[src/rtl/serial_tx_pkg.sv]
// Shared definitions for the serial frame transmitter: FSM state encodings,
// the length-field width helper and the per-frame length clamp.
package serial_tx_pkg;

    localparam logic [1:0] ST_IDLE   = 2'd0;
    localparam logic [1:0] ST_SHIFT  = 2'd1;
    localparam logic [1:0] ST_PARITY = 2'd2;
    localparam logic [1:0] ST_DONE   = 2'd3;

    // Bits needed to hold a length value from 0 up to and including width.
    function automatic int lenFieldWidth(input int width);
        return $clog2(width + 1);
    endfunction

    // A requested length of 0, or anything wider than the word, means "send the full word".
    function automatic int unsigned clampLen(input int unsigned len, input int unsigned width);
        if (len == 0 || len > width) begin
            return width;
        end
        return len;
    endfunction

endpackage

[src/rtl/bit_tick_gen.sv]
// Bit-period clock-enable generator: a loadable down-counter that pulses
// tick_o once every load_i+1 cycles while enabled.
module bit_tick_gen #(
    parameter int DIV_W = 16
) (
    input  logic             clk,
    input  logic             reset,
    input  logic             start_i,
    input  logic             en_i,
    input  logic [DIV_W-1:0] load_i,
    output logic             tick_o
);

    logic [DIV_W-1:0] cnt_q;
    logic [DIV_W-1:0] reload_q;

    assign tick_o = en_i && (cnt_q == '0);

    // Capture the period on start, then count down and reload at every tick.
    always_ff @(posedge clk or posedge reset) begin
        if (reset) begin
            cnt_q    <= '0;
            reload_q <= '0;
        end else if (start_i) begin
            cnt_q    <= load_i;
            reload_q <= load_i;
        end else if (en_i) begin
            if (cnt_q == '0) begin
                cnt_q <= reload_q;
            end else begin
                cnt_q <= cnt_q - DIV_W'(1);
            end
        end
    end

endmodule

[src/rtl/serial_frame_tx.sv]
// Single-clock serial frame transmitter. Accepts a word over valid/ready and
// shifts len bits out on dout, LSB- or MSB-first, each bit held div+1 cycles.
// Optional even-parity bit after the data: define SERIAL_FRAME_TX_PARITY_EN.
module serial_frame_tx
    import serial_tx_pkg::*;
#(
    parameter int WIDTH = 32,
    parameter int LEN_W = lenFieldWidth(WIDTH),
    parameter int DIV_W = 16
) (
    input  logic             clk,
    input  logic             reset,
    input  logic [WIDTH-1:0] s_data,
    input  logic [LEN_W-1:0] s_len,
    input  logic             s_msb_first,
    input  logic             s_valid,
    output logic             s_ready,
    input  logic [DIV_W-1:0] div,
    output logic             dout,
    output logic             frame,
    output logic             tx_busy,
    output logic             tx_done
);

    logic [1:0]       state_q, state_d;
    logic [WIDTH-1:0] shift_q, shift_d;
    logic [LEN_W-1:0] bitsLeft_q, bitsLeft_d;
    logic             msbFirst_q, msbFirst_d;
    logic             dout_q, dout_d;
    logic             frame_q, frame_d;
    logic             busy_q, busy_d;
    logic             done_q, done_d;
    logic             ready_q, ready_d;
`ifdef SERIAL_FRAME_TX_PARITY_EN
    logic             parity_q, parity_d;
`endif

    logic             accept;
    logic             tick;
    logic [LEN_W-1:0] effLen;
    logic [LEN_W-1:0] alignShift;
    logic [WIDTH-1:0] loadWord;
    logic [WIDTH-1:0] shiftNext;

    // ready_q is only high in IDLE, so this is the sole capture point for the inputs.
    assign accept     = s_valid && ready_q;
    assign effLen     = LEN_W'(clampLen(32'(s_len), 32'(WIDTH)));
    // For MSB-first the word is pre-aligned so that bit len-1 sits at the top of the register.
    assign alignShift = LEN_W'(WIDTH) - effLen;
    assign loadWord   = s_msb_first ? (s_data << alignShift) : s_data;
    assign shiftNext  = msbFirst_q ? {shift_q[WIDTH-2:0], 1'b0} : {1'b0, shift_q[WIDTH-1:1]};

    bit_tick_gen #(
        .DIV_W (DIV_W)
    ) u_tick (
        .clk     (clk),
        .reset   (reset),
        .start_i (accept),
        .en_i    (busy_q),
        .load_i  (div),
        .tick_o  (tick)
    );

    // Frame sequencing: next state and next registered output values.
    always_comb begin
        state_d    = state_q;
        shift_d    = shift_q;
        bitsLeft_d = bitsLeft_q;
        msbFirst_d = msbFirst_q;
        dout_d     = dout_q;
        frame_d    = frame_q;
        busy_d     = busy_q;
        done_d     = 1'b0;
        ready_d    = ready_q;
`ifdef SERIAL_FRAME_TX_PARITY_EN
        parity_d   = parity_q;
`endif
        case (state_q)
            ST_IDLE: begin
                if (accept) begin
                    state_d    = ST_SHIFT;
                    shift_d    = loadWord;
                    bitsLeft_d = effLen - LEN_W'(1);
                    msbFirst_d = s_msb_first;
                    dout_d     = s_msb_first ? loadWord[WIDTH-1] : loadWord[0];
                    frame_d    = 1'b1;
                    busy_d     = 1'b1;
                    ready_d    = 1'b0;
`ifdef SERIAL_FRAME_TX_PARITY_EN
                    parity_d   = 1'b0;
`endif
                end
            end
            ST_SHIFT: begin
                if (tick) begin
`ifdef SERIAL_FRAME_TX_PARITY_EN
                    parity_d = parity_q ^ dout_q;
`endif
                    if (bitsLeft_q == '0) begin
`ifdef SERIAL_FRAME_TX_PARITY_EN
                        state_d = ST_PARITY;
                        dout_d  = parity_q ^ dout_q;
`else
                        state_d = ST_DONE;
                        dout_d  = 1'b0;
                        frame_d = 1'b0;
                        busy_d  = 1'b0;
                        done_d  = 1'b1;
`endif
                    end else begin
                        shift_d    = shiftNext;
                        bitsLeft_d = bitsLeft_q - LEN_W'(1);
                        dout_d     = msbFirst_q ? shiftNext[WIDTH-1] : shiftNext[0];
                    end
                end
            end
`ifdef SERIAL_FRAME_TX_PARITY_EN
            ST_PARITY: begin
                if (tick) begin
                    state_d = ST_DONE;
                    dout_d  = 1'b0;
                    frame_d = 1'b0;
                    busy_d  = 1'b0;
                    done_d  = 1'b1;
                end
            end
`endif
            ST_DONE: begin
                state_d = ST_IDLE;
                ready_d = 1'b1;
            end
            default: begin
                state_d = ST_IDLE;
                dout_d  = 1'b0;
                frame_d = 1'b0;
                busy_d  = 1'b0;
                ready_d = 1'b1;
            end
        endcase
    end

    // State and output registers; reset aborts any frame in progress.
    always_ff @(posedge clk or posedge reset) begin
        if (reset) begin
            state_q    <= ST_IDLE;
            shift_q    <= '0;
            bitsLeft_q <= '0;
            msbFirst_q <= 1'b0;
            dout_q     <= 1'b0;
            frame_q    <= 1'b0;
            busy_q     <= 1'b0;
            done_q     <= 1'b0;
            ready_q    <= 1'b1;
`ifdef SERIAL_FRAME_TX_PARITY_EN
            parity_q   <= 1'b0;
`endif
        end else begin
            state_q    <= state_d;
            shift_q    <= shift_d;
            bitsLeft_q <= bitsLeft_d;
            msbFirst_q <= msbFirst_d;
            dout_q     <= dout_d;
            frame_q    <= frame_d;
            busy_q     <= busy_d;
            done_q     <= done_d;
            ready_q    <= ready_d;
`ifdef SERIAL_FRAME_TX_PARITY_EN
            parity_q   <= parity_d;
`endif
        end
    end

    assign dout    = dout_q;
    assign frame   = frame_q;
    assign tx_busy = busy_q;
    assign tx_done = done_q;
    assign s_ready = ready_q;

endmodule
[config.mk]
export PLATFORM = asap7
export DESIGN_NAME = serial_frame_tx
export DESIGN_NICKNAME = d
export VERILOG_FILES = /design/src/rtl/serial_tx_pkg.sv /design/src/rtl/bit_tick_gen.sv /design/src/rtl/serial_frame_tx.sv
export SDC_FILE = /design/constraint.sdc
export NUM_CORES = 1
export LEC_CHECK = 0
export BUFFER_PORTS_ARGS = -buffer_cell BUFx2_ASAP7_75t_R
export CAP_MARGIN = 20
export CORE_AREA = 1.5 1.5 16.6 16.8
export CORNER = TC
export CTS_CLUSTER_DIAMETER = 25
export CTS_CLUSTER_SIZE = 25
export DETAILED_ROUTE_END_ITERATION = 12
export DIE_AREA = 0 0 18.1 18.3
export MAX_ROUTING_LAYER = M5
export PLACE_DENSITY_LB_ADDON = 0.05
export SYNTH_ARGS = -nofsm -noshare
export SYNTH_HDL_FRONTEND = slang
export SYNTH_HIERARCHICAL = 1
export SYNTH_MINIMUM_KEEP_SIZE = 0
export SYNTH_SLANG_ARGS = --single-unit
[constraint.sdc]
# times in ps, capacitances in fF
create_clock -name clk -period 380 [get_ports clk]
set_input_delay 76 -clock clk [delete_from_list [all_inputs] [get_ports clk]]
set_output_delay 76 -clock clk [all_outputs]
set_load 2 [all_outputs]
[asap7_excerpts/config.mk]
# From asap7/config.mk (excerpt)
# The design's config.mk overrides what is set with ?=.
export DONT_USE_CELLS          = *x1p*_ASAP7* *xp*_ASAP7*
export DONT_USE_CELLS          += SDF* ICG*
export PLACE_DENSITY ?= 0.60
export MIN_ROUTING_LAYER       ?= M2
export MIN_CLK_ROUTING_LAYER   ?= M4
export MAX_ROUTING_LAYER       ?= M7
[asap7_excerpts/tech.lef]
# From asap7/lef/asap7_tech_1x_201209.lef (excerpt)
LAYER M2
  TYPE ROUTING ;
  DIRECTION HORIZONTAL ;
  WIDTH 0.018 ;
  PITCH 0.045 0.036 ;
END M2
LAYER M3
  TYPE ROUTING ;
  DIRECTION VERTICAL ;
  PITCH 0.036 ;
  WIDTH 0.018 ;
END M3
LAYER M4
  TYPE ROUTING ;
  DIRECTION HORIZONTAL ;
  PITCH 0.048 ;
  WIDTH 0.024 ;
END M4
LAYER M5
  TYPE ROUTING ;
  DIRECTION VERTICAL ;
  PITCH 0.048 ;
  WIDTH 0.024 ;
END M5
LAYER M6
  TYPE ROUTING ;
  DIRECTION HORIZONTAL ;
  PITCH 0.064 ;
  WIDTH 0.032 ;
END M6
LAYER M7
  TYPE ROUTING ;
  DIRECTION VERTICAL ;
  PITCH 0.064 ;
  WIDTH 0.032 ;
  TYPE ROUTING ;
  DIRECTION VERTICAL ;
END M7
# From asap7/lef/asap7sc7p5t_28_R_1x_220121a.lef (excerpt)
SITE asap7sc7p5t
  CLASS CORE ;
  SIZE 0.054 BY 0.270 ;
END asap7sc7p5t
[asap7_excerpts/setRC.tcl]
# From asap7/setRC.tcl (excerpt)
# kohm/um and fF/um, for estimates until the routed wires are extracted.
set_layer_rc -layer M2 -resistance 4.62311E-02 -capacitance 1.84542E-01
set_layer_rc -layer M3 -resistance 3.63251E-02 -capacitance 1.53955E-01
set_layer_rc -layer M4 -resistance 2.03083E-02 -capacitance 1.89434E-01
set_layer_rc -layer M5 -resistance 1.93005E-02 -capacitance 1.71593E-01
set_layer_rc -layer M6 -resistance 1.18619E-02 -capacitance 1.76146E-01
set_layer_rc -layer M7 -resistance 1.25311E-02 -capacitance 1.47030E-01
set_wire_rc -signal -resistance 3.23151E-02 -capacitance 1.73323E-01
set_wire_rc -clock -resistance 5.13971E-02 -capacitance 1.44549E-01
[asap7_excerpts/cells.lib]
/* An excerpt, not the whole library; the values are those that the flow read. It holds, for a
   selection of cell families, the type with the most total area after synthesis (run 1). Some cells
   of the worst setup path after synthesis (run 1) are included. Some of that path's arcs have their
   delay table, with only the index points near the path's slews and loads. Of an arc's conditions,
   only those that set its delay on the path are kept. The other tables are samples, cut to their
   first index points. Units and nominal conditions, the same in each file, are given once. Other
   cells, attributes and tables are omitted. */
/* asap7/lib/NLDM/asap7sc7p5t_AO_RVT_TT_nldm_211120.lib.gz */
library (asap7sc7p5t_AO_RVT_TT_nldm_211120) {
  delay_model : table_lookup;
  capacitive_load_unit (1,ff);
  leakage_power_unit : "1pW";
  time_unit : "1ps";
  voltage_unit : "1V";
  nom_temperature : 25;
  nom_voltage : 0.7;
  operating_conditions (PVT_0P7V_25C) {
    process : 1;
    temperature : 25;
    voltage : 0.7;
  }
  cell (AO21x1_ASAP7_75t_R) {
    area : 0.08748;
    leakage_power () {
      value : 121.333;
    }
    pin (Y) {
      direction : output;
      function : "(A1 * A2) + (B)";
    }
    pin (A1) {
      direction : input;
      capacitance : 0.556025;
    }
    pin (A2) {
      direction : input;
      capacitance : 0.57002;
    }
    pin (B) {
      direction : input;
      capacitance : 0.570737;
    }
  }
}
/* asap7/lib/NLDM/asap7sc7p5t_INVBUF_RVT_TT_nldm_220122.lib.gz */
library (asap7sc7p5t_INVBUF_RVT_TT_nldm_211120) {
  lu_table_template (delay_template_7x7_x1) {
    variable_1 : input_net_transition;
    variable_2 : total_output_net_capacitance;
  }
  cell (BUFx2_ASAP7_75t_R) {
    area : 0.0729;
    pin (Y) {
      direction : output;
      function : "A";
      timing () {
        related_pin : "A";
        timing_sense : positive_unate;
        timing_type : combinational;
        cell_fall (delay_template_7x7_x1) {
          index_1 ("10, 20, 40");
          index_2 ("2.88, 5.76, 11.52, 23.04");
          values ( \
            "23.2247, 28.4881, 38.1668, 57.0363", \
            "26.8191, 32.0155, 41.7962, 60.6564", \
            "33.4216, 38.7057, 48.4234, 67.1997" \
          );
        }
      }
    }
    pin (A) {
      direction : input;
      capacitance : 0.534279;
    }
  }
}
/* asap7/lib/NLDM/asap7sc7p5t_OA_RVT_TT_nldm_211120.lib.gz */
library (asap7sc7p5t_OA_RVT_TT_nldm_211120) {
  lu_table_template (delay_template_7x7_x1) {
    variable_1 : input_net_transition;
    variable_2 : total_output_net_capacitance;
  }
  power_lut_template (power_template_7x7_x1) {
    variable_1 : input_transition_time;
    variable_2 : total_output_net_capacitance;
  }
  cell (OA21x2_ASAP7_75t_R) {
    area : 0.10206;
    leakage_power () {
      value : 177.822;
    }
    pin (Y) {
      direction : output;
      function : "(A1 * B) + (A2 * B)";
      timing () {
        related_pin : "B";
        timing_sense : positive_unate;
        timing_type : combinational;
        when : "(A1 * !A2)";
        cell_rise (delay_template_7x7_x1) {
          index_1 ("10, 20");
          index_2 ("1.44, 2.88, 5.76");
          values ( \
            "22.9436, 26.6196, 33.0126", \
            "25.2324, 28.9025, 35.2839" \
          );
        }
      }
      internal_power () {
        related_pin : "B";
        when : "(!A1 * A2)";
        rise_power (power_template_7x7_x1) {
          index_1 ("5, 10, 20");
          index_2 ("1.44, 2.88, 5.76");
          values ( \
            "0.171632, 0.179926, 0.188341", \
            "0.167973, 0.176017, 0.184647", \
            "0.163838, 0.167562, 0.176935" \
          );
        }
      }
    }
    pin (A1) {
      direction : input;
      capacitance : 0.554684;
    }
    pin (A2) {
      direction : input;
      capacitance : 0.584891;
    }
    pin (B) {
      direction : input;
      capacitance : 0.572654;
    }
  }
  cell (OAI21x1_ASAP7_75t_R) {
    area : 0.11664;
    pin (Y) {
      direction : output;
      function : "(!A1 * !A2) + (!B)";
      timing () {
        related_pin : "B";
        timing_sense : negative_unate;
        timing_type : combinational;
        when : "(!A1 * A2)";
        cell_fall (delay_template_7x7_x1) {
          index_1 ("10, 20");
          index_2 ("2.88, 5.76");
          values ( \
            "16.1018, 24.424", \
            "19.373, 27.5656" \
          );
        }
      }
    }
    pin (A1) {
      direction : input;
      capacitance : 1.1124;
    }
    pin (A2) {
      direction : input;
      capacitance : 0.952497;
    }
    pin (B) {
      direction : input;
      capacitance : 1.25069;
    }
  }
}
/* asap7/lib/NLDM/asap7sc7p5t_SEQ_RVT_TT_nldm_220123.lib */
library (asap7sc7p5t_SEQ_RVT_TT_nldm_220123) {
  lu_table_template (delay_template_7x7) {
    variable_1 : input_net_transition;
    variable_2 : total_output_net_capacitance;
  }
  power_lut_template (passive_power_template_7x1) {
    variable_1 : input_transition_time;
  }
  cell (DFFASRHQNx1_ASAP7_75t_R) {
    area : 0.37908;
    leakage_power () {
      value : 288.555;
    }
    pin (QN) {
      direction : output;
      function : "IQN";
      timing () {
        related_pin : "CLK";
        timing_sense : non_unate;
        timing_type : rising_edge;
        cell_rise (delay_template_7x7) {
          index_1 ("5, 10");
          index_2 ("1.44, 2.88, 5.76, 11.52");
          values ( \
            "56.4726, 65.0016, 79.1087, 103.387", \
            "58.1956, 66.7304, 80.8384, 105.117" \
          );
        }
      }
    }
    pin (CLK) {
      direction : input;
      capacitance : 0.462899;
      internal_power () {
        when : "(!D * !RESETN * !SETN * !QN)";
        rise_power (passive_power_template_7x1) {
          index_1 ("5, 10, 20");
          values ( \
            "0.267014, 0.264108, 0.259228" \
          );
        }
      }
    }
    pin (D) {
      direction : input;
      capacitance : 0.561679;
    }
    pin (RESETN) {
      direction : input;
      capacitance : 0.73979;
    }
    pin (SETN) {
      direction : input;
      capacitance : 1.07945;
    }
    ff (IQN,IQNN) {
      clear : "!SETN";
      clocked_on : "CLK";
      next_state : "!D";
      preset : "!RESETN";
    }
  }
}
/* asap7/lib/NLDM/asap7sc7p5t_SIMPLE_RVT_TT_nldm_211120.lib.gz */
library (asap7sc7p5t_SIMPLE_RVT_TT_nldm_211120) {
  lu_table_template (delay_template_7x7_x1) {
    variable_1 : input_net_transition;
    variable_2 : total_output_net_capacitance;
  }
  cell (AND3x1_ASAP7_75t_R) {
    area : 0.08748;
    leakage_power () {
      value : 100.76;
    }
    pin (Y) {
      direction : output;
      function : "(A * B * C)";
    }
    pin (A) {
      direction : input;
      capacitance : 0.589755;
    }
    pin (B) {
      direction : input;
      capacitance : 0.553015;
    }
    pin (C) {
      direction : input;
      capacitance : 0.55229;
    }
  }
  cell (AND5x1_ASAP7_75t_R) {
    area : 0.11664;
    pin (Y) {
      direction : output;
      function : "(A * B * C * D * E)";
      timing () {
        related_pin : "E";
        timing_sense : positive_unate;
        timing_type : combinational;
        cell_rise (delay_template_7x7_x1) {
          index_1 ("20, 40, 80");
          index_2 ("5.76, 11.52, 23.04");
          values ( \
            "63.2084, 86.7433, 132.407", \
            "65.7611, 89.3145, 134.986", \
            "69.8445, 93.4479, 139.169" \
          );
        }
      }
    }
    pin (A) {
      direction : input;
      capacitance : 0.515454;
    }
    pin (B) {
      direction : input;
      capacitance : 0.467662;
    }
    pin (C) {
      direction : input;
      capacitance : 0.466734;
    }
    pin (D) {
      direction : input;
      capacitance : 0.468173;
    }
    pin (E) {
      direction : input;
      capacitance : 0.505024;
    }
  }
  cell (NAND2x1_ASAP7_75t_R) {
    area : 0.08748;
    pin (Y) {
      direction : output;
      function : "(!A) + (!B)";
      timing () {
        related_pin : "B";
        timing_sense : negative_unate;
        timing_type : combinational;
        cell_rise (delay_template_7x7_x1) {
          index_1 ("20, 40, 80");
          index_2 ("0.72, 1.44");
          values ( \
            "13.3084, 16.7799", \
            "17.7759, 22.5123", \
            "24.1527, 30.6965" \
          );
        }
      }
    }
    pin (A) {
      direction : input;
      capacitance : 0.990183;
    }
    pin (B) {
      direction : input;
      capacitance : 0.990331;
    }
  }
  cell (OR3x1_ASAP7_75t_R) {
    area : 0.08748;
    leakage_power () {
      value : 98.7865;
    }
    pin (Y) {
      direction : output;
      function : "(A) + (B) + (C)";
    }
    pin (A) {
      direction : input;
      capacitance : 0.591509;
    }
    pin (B) {
      direction : input;
      capacitance : 0.553062;
    }
    pin (C) {
      direction : input;
      capacitance : 0.553348;
    }
  }
}
The excerpt's cells in the synthesized netlist (run 1)
- instances and area (cell ; number ; total area (um^2)):
    DFFASRHQNx1 ; 77 ; 29.189
    OA21x2 ; 94 ; 9.594
    AO21x1 ; 90 ; 7.873
    AND3x1 ; 68 ; 5.949
    OR3x1 ; 57 ; 4.986
    BUFx2 ; 66 ; 4.811
    NAND2x1 ; 48 ; 4.199
    OAI21x1 ; 7 ; 0.816
    AND5x1 ; 2 ; 0.233
    other types (30) ; 315 ; 33.359
    total ; 824 ; 101.010

Worst setup path after synthesis (run 1), arc by arc
No wires, ideal clock.
- kind: register -> register
- launch clock arrival: 0.0 ps
- arc by arc (cell ; pins ; edges ; slew at the input (ps) ; fanout ; output load (fF) ; arc delay (ps)):
    DFFASRHQNx1 ; CLK->QN ; rise->rise ; 0.0 ; 6 ; 4.28 ; 70.1
    AND4x1 ; A->Y ; rise->rise ; 50.9 ; 3 ; 1.53 ; 41.9
    AND5x1 ; E->Y ; rise->rise ; 22.3 ; 4 ; 2.54 ; 50.4
    AND3x2 ; C->Y ; rise->rise ; 32.6 ; 6 ; 3.83 ; 39.8
    AND2x2 ; B->Y ; rise->rise ; 25.1 ; 3 ; 1.51 ; 25.6
    OA21x2 ; A2->Y ; rise->rise ; 12.9 ; 3 ; 2.36 ; 25.2
    OAI21x1 ; B->Y ; rise->fall ; 16.4 ; 5 ; 3.20 ; 19.1
    BUFx2 ; A->Y ; fall->fall ; 26.9 ; 10 ; 6.02 ; 34.8
    BUFx2 ; A->Y ; fall->fall ; 24.7 ; 10 ; 8.47 ; 38.2
    NAND2x1 ; B->Y ; fall->rise ; 32.7 ; 1 ; 0.57 ; 15.3
    OA21x2 ; B->Y ; rise->rise ; 18.9 ; 1 ; 0.56 ; 22.8
- data arrival time: 383.1 ps
- data required time: 361.2 ps
- path slack: -22.0 ps

==> impl_metrics.json, run 1 <==
{
  "grt_overflow": 0,
  "dr_wl_m3_microns": 1240,
  "start_util": 0.443,
  "layoutNonFillerInstCount": 1106,
  "fin_crit_ps": 373,
  "required_ps": 441,
  "hp-class": "in -> reg",
  "peakVddDrop_uv": 2730,
  "hold_viol_final": 0,
  "root_buffer": "BUFx4",
  "drt-m2-wl_microns": 1060,
  "die_w_microns": 18.1,
  "core-area_sq_um": 228,
  "slew_viol_final": 0,
  "fin_setup_tns_ps": 0,
  "topRoutingLayerUsed": "M5",
  "dieArea_sq_um": 331,
  "postLayoutCellArea_sq_um": 118,
  "first_iter_violations": 392,
  "end_kind": "register",
  "cp_cell_sequence": "AND4x1 -> AND5x2 -> AND3x4 -> AND2x2 -> OA21x2 -> OAI21x1 -> BUFx6f -> OR3x1 -> OA211x2",
  "critPathMaxFanout": 7,
  "cp_top_family": "simple AND/OR/NAND/NOR gates",
  "grt_max_degree": 43,
  "synth_top_cell_by_area": "DFFASRHQNx1",
  "final_util": 0.519,
  "placed_cells": 1081,
  "post_synth_num_cell_types": 39,
  "hold_slack_ps": 23.0,
  "avgSynthCellArea_sq_um": 0.123,
  "place_congestion": 0.676,
  "dr.pass1.iters": 4,
  "worstMarginPinSlew_ps": 134,
  "critPathArrivalTime_ps": 434,
  "max_slew_margin": 0.581,
  "synth-warning-count": 33,
  "placed_area_sq_um": 115,
  "n_antenna_cell": 0,
  "skew_ps": 6.87,
  "power-per-cell-area_mw_per_mm2": 9600,
  "totalWireLength_microns": 2690,
  "cp_slowest_cell": "DFFASRHQNx1",
  "dr_wl_m4_microns": 315,
  "startpoint_type": "register",
  "cts_hold_buf": 0,
  "rows": 56,
  "num-nets-final": 1047,
  "critPathMaxStageDelay_ps": 65,
  "cap_violations": 0,
  "grt_pass1_wl_microns": 4090,
  "setup_viol": 0,
  "power.total_mw": 1.14,
  "vias": 8898,
  "grt_usage": 0.123,
  "synth.ff_latch_count": 77,
  "cp_num_buf_inv": 1,
  "fmax_mhz": 2680,
  "die_h_microns": 18.3,
  "wl_per_cell_microns": 2.43,
  "drive_gt1_frac": 0.400,
  "leakagePower_nw": 93.2,
  "crit_type": "reg -> reg",
  "cts_tree": "built",
  "cts_buffers": 9,
  "fill_cells": 1318,
  "rsz0062_at_grt": "no",
  "synth.top_cell.area_share": 0.289,
  "final.setup.worst_slack_ps": 6.93,
  "drcViolationCount": 0,
  "ios": 63,
  "viasPerCell": 8.05,
  "cts_sinks": 77,
  "post-route-period-util": 0.982,
  "dp_hpwl_microns": 2070,
  "area_growth_pct": 17.1,
  "netlist_area_sq_um": 101,
  "synth_area_leaders": "DFFASRHQNx1 (29%), OA21x2 (9.5%), AO21x1 (7.8%)",
  "clockBufferDepth": 2,
  "io_buffers": 62,
  "grt_pass1_vias": 7897,
  "postRouteAntennaNets": 0,
  "synthCells": 824,
  "status": "completed",
  "clkTransAtPathRegs_ps": 32,
  "post-place-ws_ps": -6.34,
  "htreeDepth": 3,
  "insertion_delay_ps": 68,
  "ys_seq_area_frac": 0.289
}
==> state kept, by name, summed over array words and instances (netlist names), 2 cells and up <==
register and flops:
shift_q 32, bitsLeft_q 6, u_tick/reload_q 16, state_q 2, u_tick/cnt_q 16
==> cells in the mapped netlist (all sizes together) <==
library cell / number
AND2: 43
AND3: 69
AND4: 17
AND5: 2
AO21: 90
AO211: 1
AO22: 5
AO221: 38
AO222: 1
AO31: 3
AO32: 19
AOI21: 21
AOI211: 2
AOI22: 1
BUF: 72
DFFASRHQN: 77
INV: 51
NAND2: 48
NOR2: 14
NOR3: 3
OA21: 94
OA211: 43
OA22: 1
OA31: 1
OAI21: 7
OAI22: 2
OR2: 23
OR3: 57
OR4: 4
TIEHI: 2
XNOR2: 9
XOR2: 4
==> cell type report <==
cell class                      instances  area, sq um  area share
Tie cell                               77         3.37      0.0285
Multi-Input combinational cell        622         64.2       0.542
Timing Repair Buffer                  151         13.8       0.116
Inverter                               51         2.25      0.0190
Tap cell                              112         3.27      0.0276
Clock inverter                          6         1.18     0.00998
Sequential cell                        77         29.2       0.247
Clock buffer                           10         1.12     0.00949
==> cells in the final DEF, fill, tap and decap left out, types with 38 or more instances in the layout <==
cell type,Yosys,final
AO21x1,90,90
AND3x1,68,68
DFFASRHQNx1,77,77
NAND2x1,48,48
AND2x2,43,42
AO221x1,38,38
TIEHIx1,2,77
BUFx2,66,62
OR3x1,57,57
OA211x2,43,43
OA21x2,94,94
INVx1,51,50
BUFx3,2,64
==> what timing repair did <==
action,CTS,global route
setup buffers,5,3
setup endpoints to repair,3,10
pin swaps,0,1
resized for setup,3,0
gates cloned,1,0
==> power breakdown <==
| group | internal, mW | leakage [nW] | switching (mW) |
|---|---|---|---|
| sequential | 0.350 | 13.9 | 0.0776 |
| clock | 0.0666 | 2.37 | 0.105 |
| combinational | 0.302 | 77.0 | 0.234 |
| total | 0.719 | 93.2 | 0.417 |
==> worst paths after layout <==
path	start	endpoint	slack [ps]	cells past startpoint
worst max-delay path	u_tick/cnt_q[8]	bitsLeft_q[0]	7	9
worst min-delay path	div[0]	u_tick/cnt_q[0]	23	3
worst max register to register	u_tick/cnt_q[8]	bitsLeft_q[0]	7	9
worst min register to register	bitsLeft_q[5]	bitsLeft_q[5]	55	1
max in group asynchronous	reset	shift_q[16]	250	3
min in group asynchronous	reset	tx_done	35	2
==> tightest hold or removal path, cell delays in order <==
cell,delay [ps]
BUFx2,16
INVx1,8
AOI22x1,9
==> cells by family after synthesis <==
| family | after synthesis | synth area share |
|---|---|---|
| AOI/OAI and AO/OA | 329 | 0.361 |
| xor gates and xnor gates | 13 | 0.0208 |
| buffers and inverters | 123 | 0.0784 |
| DFF | 77 | 0.289 |
| other | 2 | 0.000866 |
| and+or+nand+nor | 280 | 0.250 |
==> routing by layer <==
metal / track usage / up-vias
M3: 0.177 / 665
M7: - / -
M5: 0.0203 / 0
M4: 0.0189 / 69
M1: - / 3282
M6: - / 0
M2: 0.247 / 4882
(Power assumes the default switching activity.)
==> run 2, diff against run 1 <==
==> constraint.sdc (replaced) <==
# times in ps, capacitances in fF
create_clock -name clk -period 385 [get_ports clk]
set_input_delay 77 -clock clk [delete_from_list [all_inputs] [get_ports clk]]
set_output_delay 77 -clock clk [all_outputs]
set_load 2 [all_outputs]
==> impl_metrics.json, run 2 (synthesis results as in run 1) <==
{
  "critPathMaxStageDelay_ps": 66,
  "first_iter_violations": 378,
  "grt_busiest_layer": "M2",
  "worst_r2r_path_depth": 10,
  "clockBufferDepth": 2,
  "drive_gt1_frac": 0.398,
  "grt_overflow": 0,
  "critPathArrivalTime_ps": 425,
  "cap_violations": 0,
  "rsz0062_at_grt": "no",
  "skew_ps": 7.20,
  "crit_type": "reg -> reg",
  "ios": 63,
  "placed_cells": 1080,
  "fin_crit_ps": 377,
  "peakVddDrop_uv": 2470,
  "cts_tree": "built",
  "n_antenna_cell": 0,
  "slew_viol_final": 0,
  "final_cell_mix": "OA21x2 (94), AO21x1 (90), DFFASRHQNx1 (77), TIEHIx1 (77), AND3x1 (68)",
  "power_switching_mw": 0.401,
  "cts_buffers": 9,
  "core-area_sq_um": 228,
  "seqCellArea_sq_um": 29.2,
  "start_util": 0.443,
  "min_path_cells": 3,
  "dieArea_sq_um": 331,
  "cp_slowest_cell": "DFFASRHQNx1",
  "hp-class": "in -> reg",
  "root_buffer": "BUFx4",
  "rrSetupSlack_ps": 8,
  "critPathMaxFanout": 6,
  "dp_hpwl_microns": 2090,
  "min_from": "div[0]",
  "final_util": 0.513,
  "totalWireLength_microns": 2690,
  "grt_pass1_wl_microns": 4060,
  "power-per-cell-area_mw_per_mm2": 9340,
  "leakagePower_nw": 91.0,
  "drcViolationCount": 0,
  "regMostFlops": "shift_q",
  "pwr-share-clk": 0.136,
  "internal_power_mw": 0.691,
  "m2_usage": 0.249,
  "fill_cells": 1294,
  "fmax_mhz": 2650,
  "grt_max_degree": 40,
  "wl_per_cell_microns": 2.44,
  "reg.largest.list": "shift_q x32, u_tick/cnt_q x16, u_tick/reload_q x16",
  "io_buffers": 62,
  "layout_commonest_cell": "OA21x2",
  "r2r_start": "u_tick/cnt_q[8]",
  "dr.pass1.iters": 5,
  "viasPerCell": 8.07,
  "layoutNonFillerInstCount": 1100,
  "hold_viol_final": 0,
  "place_congestion": 0.700,
  "num-nets-final": 1041,
  "combPwrFrac": 0.476,
  "cp_cell_sequence": "AND4x1 -> AND5x2 -> AND3x4 -> AND2x2 -> OA21x2 -> OAI21x1 -> BUFx3 -> BUFx3 -> AOI21x1 -> OA21x2",
  "clkTransAtPathRegs_ps": 31,
  "largest_reg_flops": 32,
  "grt_usage": 0.123,
  "fin_setup_tns_ps": 0,
  "rows": 56,
  "cts_hold_buf": 0,
  "htreeDepth": 3,
  "insertion_delay_ps": 68,
  "netSwitchingFraction": 0.368,
  "multiInputGateArea_sq_um": 64.2,
  "area_growth_pct": 15.8,
  "r2r_end": "shift_q[19]",
  "die_w_microns": 18.1,
  "min_to": "u_tick/cnt_q[0]",
  "vias": 8881,
  "status": "completed",
  "worstMarginPinSlew_ps": 122,
  "m3_usage": 0.173,
  "setup_viol": 0,
  "grt.m4_usage": 0.0167,
  "p_seq_frac": 0.388,
  "startpoint_type": "register",
  "postRouteAntennaNets": 0,
  "cts_sinks": 77,
  "max_slew_margin": 0.619,
  "end_kind": "register",
  "grt_pass1_vias": 7713,
  "post-route-period-util": 0.980,
  "required_ps": 433,
  "die_h_microns": 18.3
}
run 2: worst max-delay path: cells and delay by family, from the launching register on:
| kind | cells | cell delay, ps |
|---|---|---|
| and+or+nand+nor | 4 | 146 |
| AOI/OAI and AO/OA | 4 | 90 |
| DFF | 1 | 66 |
| buffers and inverters | 2 | 53 |
run 2: power by group through the flow:
| stage | Clock [mW] | Sequential, mW | Combinational (mW) |
|---|---|---|---|
| global placement | 0 | 0.429 | 0.512 |
| detailed placement | 0 | 0.431 | 0.516 |
| finish | 0.148 | 0.424 | 0.520 |
| floorplan | 0 | 0.431 | 0.415 |
| global route | 0.157 | 0.429 | 0.542 |
| CTS | 0.149 | 0.424 | 0.518 |
run 2: worst max-delay path by stage:
stage	start	to	slack [ps]	depth (start not counted)
after global routing	u_tick/cnt_q[8]	shift_q[19]	0.1	10
final	u_tick/cnt_q[8]	shift_q[19]	8	10
after global placement	s_len[0]	shift_q[27]	-4	11
after detailed placement	s_len[0]	shift_q[27]	-8	11
after floorplan	u_tick/cnt_q[0]	shift_q[17]	0.9	11
after CTS	u_tick/cnt_q[8]	shift_q[26]	1	9
run 2: layer usage:
metal  routed length, microns  share of wire
M5                         87          0.032
M4                        266          0.099
M2                       1100           0.41
M3                       1230           0.46
M6                          0              0
M7                          0              0
run 2: area by class of cell:
class                   instances  share of cell area
well taps                     112              0.0279
flip-flops and latches         77               0.250
multi-input cells             622               0.548
clock inverters                 6             0.00661
tie cells                      77              0.0288
inverters                      51              0.0192
clock buffers                  10             0.00848
repair buffers                145               0.111
run 2: what timing repair did:
action,CTS,global route
setup buffers,2,2
setup endpoints to repair,1,12
endpoints found under the hold margin,0,0
gates resized for setup,0,2
run 2: per-stage QoR:
step | hold WS (ps) | power, mW | setup slack [ps] | instance area [sq um]
5_1_grt | 17.5 | 1.13 | 0.111 | 117
6_report | 23.7 | 1.09 | 7.71 | 117
3_5_place_dp | 57.7 | 0.947 | -7.53 | 115
2_1_floorplan | 52.6 | 0.846 | 0.876 | 105
3_3_place_gp | 55.5 | 0.941 | -3.70 | 115
4_1_cts | 22.7 | 1.09 | 1.48 | 117
